File: config.mk
export PLATFORM = ihp-sg13g2
export DESIGN_NAME = pipe_stage_reg
export DESIGN_NICKNAME = d
export VERILOG_FILES = /design/src/rtl/pipe_stage_reg.sv
export SDC_FILE = /design/constraint.sdc
export NUM_CORES = 1
export LEC_CHECK = 0
export ABC_CLOCK_PERIOD_IN_PS = 1800
export BUFFER_PORTS_ARGS = -buffer_cell sg13g2_buf_2
export CORE_ASPECT_RATIO = 0.6
export CORE_MARGIN = 22
export CORE_UTILIZATION = 51
export CTS_BUF_LIST = sg13g2_buf_8
export CTS_CLUSTER_SIZE = 4
export DETAILED_ROUTE_END_ITERATION = 10
export HOLD_SLACK_MARGIN = 0.06
export PLACE_DENSITY = 0.88
export SLEW_MARGIN = 10
export SYNTH_ARGS = -nofsm -noshare
export SYNTH_HDL_FRONTEND = slang
export SYNTH_SLANG_ARGS = --single-unit
File: constraint.sdc
create_clock -name clk -period 1.8 [get_ports clk]
set_clock_uncertainty 0.2 [all_clocks]
set_input_delay 0.27 -clock clk [delete_from_list [all_inputs] [get_ports clk]]
set_output_delay 0.27 -clock clk [all_outputs]
set_load 0.02 [all_outputs]
File: src/rtl/pipe_stage_reg.sv
// pipe_stage_reg: parametrised inter-stage pipeline register for the
// 5-stage MIPS core (D->E, E->M, M->W). Supports stall (hold), flush
// (bubble insertion), a valid bit and a per-stage Tnew countdown.
// Optional performance counters are enabled by defining PIPE_STAGE_PERF_EN.
module pipe_stage_reg #(
  parameter int DATA_W           = 32,
  parameter int REG_AW           = 5,
  parameter int TNEW_W           = 2,
  parameter int TNEW_DEC         = 1,
  parameter int KEEP_PC_ON_FLUSH = 1
) (
  input  logic              clk,
  input  logic              reset,
  input  logic              stall,
  input  logic              flush,
  input  logic              valid_in,
  input  logic [DATA_W-1:0] instr_in,
  input  logic [DATA_W-1:0] pc8_in,
  input  logic [DATA_W-1:0] v1_in,
  input  logic [DATA_W-1:0] v2_in,
  input  logic [DATA_W-1:0] ext_in,
  input  logic [REG_AW-1:0] a1_in,
  input  logic [REG_AW-1:0] a2_in,
  input  logic [REG_AW-1:0] a3_in,
  input  logic [TNEW_W-1:0] tnew_in,
  output logic              valid_out,
  output logic [DATA_W-1:0] instr_out,
  output logic [DATA_W-1:0] pc8_out,
  output logic [DATA_W-1:0] v1_out,
  output logic [DATA_W-1:0] v2_out,
  output logic [DATA_W-1:0] ext_out,
  output logic [REG_AW-1:0] a1_out,
  output logic [REG_AW-1:0] a2_out,
  output logic [REG_AW-1:0] a3_out,
  output logic [TNEW_W-1:0] tnew_out
`ifdef PIPE_STAGE_PERF_EN
  ,
  output logic [31:0]       stall_cnt,
  output logic [31:0]       bubble_cnt
`endif
);

  localparam logic [TNEW_W-1:0] DEC = TNEW_W'(TNEW_DEC);

  logic [TNEW_W-1:0] tnew_next;

  // Saturating Tnew countdown applied to the incoming instruction on load
  always_comb begin
    tnew_next = '0;
    if (tnew_in > DEC) begin
      tnew_next = tnew_in - DEC;
    end
  end

  // Stage register: reset > flush > stall > load
  always_ff @(posedge clk) begin
    if (reset) begin
      valid_out <= 1'b0;
      instr_out <= '0;
      pc8_out   <= '0;
      v1_out    <= '0;
      v2_out    <= '0;
      ext_out   <= '0;
      a1_out    <= '0;
      a2_out    <= '0;
      a3_out    <= '0;
      tnew_out  <= '0;
    end else if (flush) begin
      // Bubble: a3_out=0 keeps it from ever matching a forwarding source
      valid_out <= 1'b0;
      instr_out <= '0;
      pc8_out   <= (KEEP_PC_ON_FLUSH != 0) ? pc8_in : '0;
      v1_out    <= '0;
      v2_out    <= '0;
      ext_out   <= '0;
      a1_out    <= '0;
      a2_out    <= '0;
      a3_out    <= '0;
      tnew_out  <= '0;
    end else if (!stall) begin
      valid_out <= valid_in;
      instr_out <= instr_in;
      pc8_out   <= pc8_in;
      v1_out    <= v1_in;
      v2_out    <= v2_in;
      ext_out   <= ext_in;
      a1_out    <= a1_in;
      a2_out    <= a2_in;
      a3_out    <= a3_in;
      tnew_out  <= tnew_next;
    end
  end

`ifdef PIPE_STAGE_PERF_EN
  // Count held cycles and inserted bubbles; both wrap naturally at 2^32
  always_ff @(posedge clk) begin
    if (reset) begin
      stall_cnt  <= '0;
      bubble_cnt <= '0;
    end else if (flush) begin
      bubble_cnt <= bubble_cnt + 32'd1;
    end else if (stall) begin
      stall_cnt  <= stall_cnt + 32'd1;
    end
  end
`endif

endmodule

==> results of run 1 <==
==> through the flow <==
step	hold slack, ns	instance area, um^2	utilization (%)	instances	power [uW]
4_1_cts	0.0937	23600	79.5	1592	9780
5_1_grt	0.113	23600	79.5	1592	10100
3_5_place_dp	0.0848	19400	65.4	1347	6350
2_1_floorplan	0.126	16800	-	955	6100
3_3_place_gp	0.0818	19400	65.4	1347	6330
6_report	0.0947	23600	79.5	1592	9910
==> logic make-up after synthesis <==
family                 count (synthesis)  share of synthesized area, %
AO/OA/AOI/OAI                        178                          15.7
buffers and inverters                 63                          8.68
flip-flops                           178                          56.3
other                                  1                        0.0469
AND/OR/NAND/NOR                      358                          19.3
==> flip-flops by register name, indices dropped and copies added (netlist names) <==
signal     count
instr_out     32
tnew_out       2
valid_out      1
a2_out         5
ext_out       32
a1_out         5
pc8_out       32
a3_out         5
v1_out        32
v2_out        32
==> cell type report <==
cell class | count | area [um^2]
repair buffers | 636 | 6970
clock buffers | 49 | 1160
flip-flops and latches | 178 | 8720
fillers | 999 | 6080
inverters | 1 | 5.44
multi-input cells | 536 | 5420
tie cells | 178 | 1290
clock inverters | 14 | 76.2
==> cell usage after synthesis <==
master	n	area share (%)
nand2_1	178	8.3
buf_2	29	1.7
buf_1	3	0.14
tiehi	1	0.047
nor2b_1	1	0.059
nand2b_2	1	0.094
a22oi_1	2	0.14
inv_1	1	0.035
a21oi_1	28	1.6
nand2_2	30	2.1
buf_8	7	1.1
dfrbpq_1	178	56
nand2b_1	144	8.4
a21oi_2	148	14
nor2_2	2	0.14
buf_16	18	5.3
nor2b_2	1	0.082
buf_4	5	0.47
or2_1	1	0.059
==> critical path, delay by kind of cell <==
family | cells | cell delay, ns
simple gates | 1 | 0.21
compound gates | 1 | 0.08
buf+inv | 4 | 0.97
==> power breakdown <==
group / internal [uW] / switching, uW
sequential: 5520 / 62.3
clock: 2020 / 1240
combinational: 527 / 538
==> layer usage <==
layer   vias to the layer above  part of all wire, %  global-route usage (%)
Metal4                        8                  8.6                    1.84
Metal2                     4347                   55                    39.9
Metal5                        -                 0.15                       0
Metal1                     4106                    -                       -
Metal3                      572                   36                    18.1
==> final timing paths <==
check / from / endpoint / slack (ns) / cells after the start
worst min register to register: pc8_out[7] / pc8_out[7] / 0.09 / 2
worst max-delay path: reset / v2_out[28] / 0.24 / 6
worst min-delay path: pc8_out[7] / pc8_out[7] / 0.09 / 2
worst max register to register: pc8_out[31] / pc8_out[31] / 0.73 / 3
==> results list, run 1 <==
* Wire length on Metal2: slightly below 30000 um
- Antenna diode count: 0
- Dividing the final minimum period by the clock period gives 86.9%.
* Period minus WS final: around 1.6 ns
* Placeable Area: between 20000 and 30000 um^2
- Metal4 wire len: 4550 um
- Cells resized by post-CTS repair: 0
- Clock-pin slew of the registers on the worst-case setup and hold paths: 0.03 ns
- Mean area per synthesized cell: 19.9 um^2
- The share of the Yosys chip area taken by registers is a little under three fifths.
- Element type at the critical path end: register
- Hold-fix buffers, CTS: 182
- At the later pin of the worst-skew pair, clock insertion delay measures 0.30 ns.
* Clock Path Buffers: 3
- Wire length of the first global-routing pass: 75500 um
* TritonCTS clock tree: done
* Count of vias placed by the detailed router: roughly 9000
- The critical path in this run is classified as in2reg.
- Detail-routed via count per cell: roughly 5.7
- Buffers added on ports: 359
- The die is roughly 180 um tall.
* Pwr Density: about 420 nW/um^2
- STA puts the critical path data arrival time at 1.53 ns.
* Highest ir drop seen on vdd: 0.00537 V
- Die outline width: 269 um
* Maximum level of the CTS H-tree: 5
- During I/O placement, the number of pins put on the boundary was 360.
- Final worst setup slack: 0.236 ns
* Library cell used as clock root buffer: buf_8
- After synthesis, the netlist uses 19 different library cells.
- Detailed placement ended at an HPWL of approximately 32000 um.
- Commonest non-fill, non-tap cell in the layout: buf_2
* Maximum number of pins on one net before global-route repair: 17
- The congestion estimate from routability-driven global placement came to 0.617.
- Cell area after synthesis: 15500 um^2
- In this design, the stage delay of the slowest critical-path cell is around 0.35 ns.
- Maximum Capacitance Violations: 0
- The number of antenna violations at the first check in global routing was 0.
- The worst setup path is launched from a primary input.
* Critical path data required time: around 1.8 ns
* Leakage: around 0.63 uW
* Via count of the first global-routing pass: 9006
- Number of max-fanout violations in the final report: 1
* DRC violations left: 0
- Final setup violation count: 0
- Cell Rows: 35
- Total die area: 48100 um^2
- The critical path goes through dlygate4sd3_1 > buf_2 > or2_1 > buf_1 > buf_1 > a21oi_2.
- The number of pins exceeding their max-slew limit in the final report is 0.
* Starting Density: about 52%
* # nets final: around 1800
- Iteration-0 DRC Markers: ~620
- The worst pin sits at a relative slew slack of about nine tenths.
- Setup Total Neg Slack: 0 ns
* Area growth syn-to-layout: 52.6%
- The hold violation total from the final report came to 0.
- Most frequent CP cell: buf_1
- Across every metal layer, demand over resource in global routing totals about 14%.
- Worst Max-Slew Pin Slew: between 0.2 and 0.3 ns
- The flow ran to the end, but the final reports show violations.
- The slowest stage of the critical path belongs to the cell dlygate4sd3_1.
- In this run the worst path has a maximum fanout of 8.
- The tree built by TritonCTS fans out to between 150 and 200 sinks.
- The flow inserted 0 tap cells.
- The synthesized design contains roughly 180 register bits.
* Average wire per cell in the routed design: about 33 um
- Setup repair after global routing left no endpoint under its margin.
- The first detailed-routing pass took 5 iterations.
- Commonest cells after routing, fill and taps aside: buf_2 (364), dlygate4sd3_1 (182), nand2_1 (178), dfrbpq_1 (178), tiehi (178)
* Remaining global-route overflow: 0
* Type of the tightest min-delay check: reg2reg
* Total length of routed wires: roughly 53000 um
- In the detailed route, the total length drawn on Metal3 is between 15000 and 20000 um.
* Post-placement setup slack: 0.296 ns
* Post-DRT Antenna Nets: 0
* Number of clock buffers inserted by TritonCTS: 49
- The post-route netlist has roughly 38% of its cells at a drive strength greater than 1.
* Yosys Warn Count: 1
* Failing checks: max-fanout violations
* Synthesized instance count: approximately 780
* FMAX: between 0.6 and 0.7 GHz
- Post-CTS Setup Inserts: 0
Note: power is estimated with default switching activity, not from simulation.
==> inputs of run 2 (changes only) <==
--- a/config.mk
+++ b/config.mk
@@ -5,6 +5,7 @@
 export SDC_FILE = /design/constraint.sdc
 export NUM_CORES = 1
 export LEC_CHECK = 0
+export ABC_AREA = 1
 export ABC_CLOCK_PERIOD_IN_PS = 1800
 export BUFFER_PORTS_ARGS = -buffer_cell sg13g2_buf_2
 export CORE_ASPECT_RATIO = 0.6
@@ -14,7 +15,8 @@
 export CTS_CLUSTER_SIZE = 4
 export DETAILED_ROUTE_END_ITERATION = 10
 export HOLD_SLACK_MARGIN = 0.06
-export PLACE_DENSITY = 0.88
+export PLACE_DENSITY = 0.9
+export SETUP_SLACK_MARGIN = 0.15
 export SLEW_MARGIN = 10
 export SYNTH_ARGS = -nofsm -noshare
 export SYNTH_HDL_FRONTEND = slang
==> results list, run 2 <==
- The via count of the first global-routing pass is about 8900.
- Period utilization: 85.8%
* Simple-Gate Fraction of Synth Area: about a fifth
- After detailed routing, the Metal4 layer carries a little over 5000 um of wire.
- Num tapcells: 0
- Critical path launch point type: primary input
- Xor/xnor share of the synthesized area: 0%
- Critical path data required time: about 1.8 ns
* Failing checks: max-fanout violations
* Height of the die: around 170 um
- DR pass1 iterations: 4
- Highest ir drop seen on vdd: roughly 0.013 V
- The worst path needs 1.54 ns of the cycle, external delays included.
- Post-route total power: approximately 9900 uW
- The congestion estimate from routability-driven global placement came to approximately 0.62.
- The max-fanout violation count is 1.
* Starting Density: 51.7%
* Portion of netlist area occupied by mux cells: 0%
* Yosys Warn Count: 1
* Number of hold-slack violations in the final timing report: 0
- Run status: finished with violations
- Total die area: between 40000 and 50000 um^2
* Leakage: 0.536 uW
- Cells fill between 80% and 90% of the core in the end.
- Post-DRT Antenna Nets: 0
- The floorplan step set the die width to between 200 and 300 um.
* Library cell used as clock root buffer: buf_8
- Final setup violation count: 0
- The library cells used most frequently in the layout, excluding fill and tap cells, are buf_2 (369), nand2_1 (322), dlygate4sd3_1 (184).
- Antenna diode count: 0
- The number of pins exceeding their max-slew limit in the final report came to 0.
* Commonest non-fill, non-tap cell in the layout: buf_2
* TritonCTS clock tree: done
* Mean area per synthesized cell: 18.4 um^2
- Wire length of the first global-routing pass: around 75000 um
- Top FF cell, synth: dfrbpq_1
- Relative to the synthesized area, the layout overhead comes to 59.4%.
* Cell type with the largest total area after synthesis: dfrbpq_1
- Main area contributors after synthesis: dfrbpq_1 (61%), nand2_1 (16%), a21oi_1 (8.0%)
* Layout filler cell count: 920
- Worst slew slack as a fraction of its limit: ~92%
- STA classifies the critical path endpoint as a register.
- Most instantiated cells after synthesis: nand2_1 (322), dfrbpq_1 (178), a21oi_1 (127)
- Detailed-placement wirelength estimate: roughly 32000 um
- The number of antenna violations at the first check in global routing came to 0.
* Type of the tightest min-delay check: reg2reg
- Entering global routing, the biggest net connects 17 pins.
* Clock-pin slew of the registers on the worst-case setup and hold paths: ~0.030 ns
- Maximum level of the CTS H-tree: 5
* Category of the most critical setup path: in2reg
* FMAX: around 0.65 GHz
- In the final timing run, aggregate negative setup slack is 0 ns.
- The clock net in this run drives a total of 178 sinks.
- Buffers added on ports: 359
* Number of different library cells in the post-synthesis netlist: 17
- The routed layout has ~9300 vias.
- Pwr Density: ~430 nW/um^2
- Synthesized instance count: between 700 and 800
- For this run the aggregate overflow at the end of global routing stands at 0.
* Metal3 wire length: 19700 um
- Number of top-level design ports: 360
* Worst-Skew Late Latency: ~0.30 ns
- Average wire per cell in the routed design: roughly 33 um
* Fraction of layout instances using a drive strength above 1: 29.7%
* Cells resized by post-CTS repair: 0
- For this run, design rule violations remaining after detail routing come to 0.
* Cell area after synthesis: ~14000 um^2
- Using the TritonRoute via totals, the vias-per-cell ratio works out to roughly 5.8.
* Sequential share of the synthesized area: ~61%
- At the pin with the least slew margin, the transition time is about 0.21 ns.
* All-Layer GR Usage: approximately 15%
- Max-cap violations in this run came to 0.
* Wire length on Metal2: approximately 27000 um
- Total length of routed wires: about 52000 um
* Post-CTS Setup Inserts: 0
- Clock Path Buffers: 3
* Area fraction in compound gates after synthesis: between 10% and 20%
- Setup repair after global routing missed its margin: false
* Arrival time of data at the critical path endpoint: 1.50 ns
- Most frequent cell after synthesis: nand2_1
* Hold-fix buffers, CTS: ~180
- The detailed router finished its first iteration with 772 violations.
* Cell Rows: 34
- After synthesis the netlist holds a flip-flop and latch count of ~180.
- The region available for standard cell placement spans 27800 um^2.
* # nets final: 1774
* Largest fanout on the critical path: 8
- Number of clock buffers inserted by TritonCTS: 49
- Of the post-synthesis cell area, the dominant cell type holds 60.7%.
- After synthesis, the largest family of logic cells by area is simple AND/OR/NAND/NOR gates.
==> run 2: critical path: stages <==
cell           delay [ns]
dlygate4sd3_1        0.37
buf_2                0.13
nor2_2               0.08
inv_2                0.11
buf_2                0.16
buf_1                0.13
buf_1                0.13
a21oi_1              0.13
==> run 2: logic make-up after synthesis <==
group,after synthesis
AOI/OAI and AO/OA,177
buffers and inverters,66
DFF,178
other,1
and+or+nand+nor,360
==> run 2: path summary, 6_finish.rpt <==
path / start / to / slack, ns / cells after the start
worst max-delay path: reset / v2_out[11] / 0.26 / 8
worst min-delay path: v2_out[2] / v2_out[2] / 0.11 / 2
worst max register to register: pc8_out[31] / pc8_out[31] / 0.71 / 3
worst min register to register: v2_out[2] / v2_out[2] / 0.11 / 2
==> run 2: area by class of cell <==
type                       count  area (um^2)  share of cell area (%)
clock buffer                  49         1160                    5.04
clock inverter                14         76.2                   0.333
inverter                       4         27.2                   0.119
multi-input combinational    537         4560                    19.9
sequential                   178         8720                    38.1
tie                          178         1290                    5.64
timing repair buffer         644         7080                    30.9
==> run 2: stage by stage <==
step / instance area (um^2) / setup WS [ns] / cells / hold slack (ns)
after floorplan: 15700 / 0.758 / 959 / 0.133
after global placement: 18700 / 0.381 / 1357 / 0.0883
after CTS: 22900 / 0.321 / 1604 / 0.104
after detailed placement: 18700 / 0.331 / 1357 / 0.0951
after global routing: 22900 / 0.193 / 1604 / 0.124
final: 22900 / 0.256 / 1604 / 0.111
==> run 2: report_power, final <==
| part | total, uW | internal (uW) | switching, uW |
|---|---|---|---|
| Sequential | 5570 | 5520 | 56.5 |
| Combinational | 997 | 481 | 516 |
| Clock | 3290 | 2020 | 1270 |
| Total | 9860 | 8020 | 1840 |
==> run 2: per-layer routing <==
metal,part of all wire [%],vias to the layer above,track usage (%)
Metal3,38,707,19.5
Metal2,52,4396,40.7
Metal4,9.8,6,1.82
Metal5,0.067,-,0
Metal1,-,4144,-
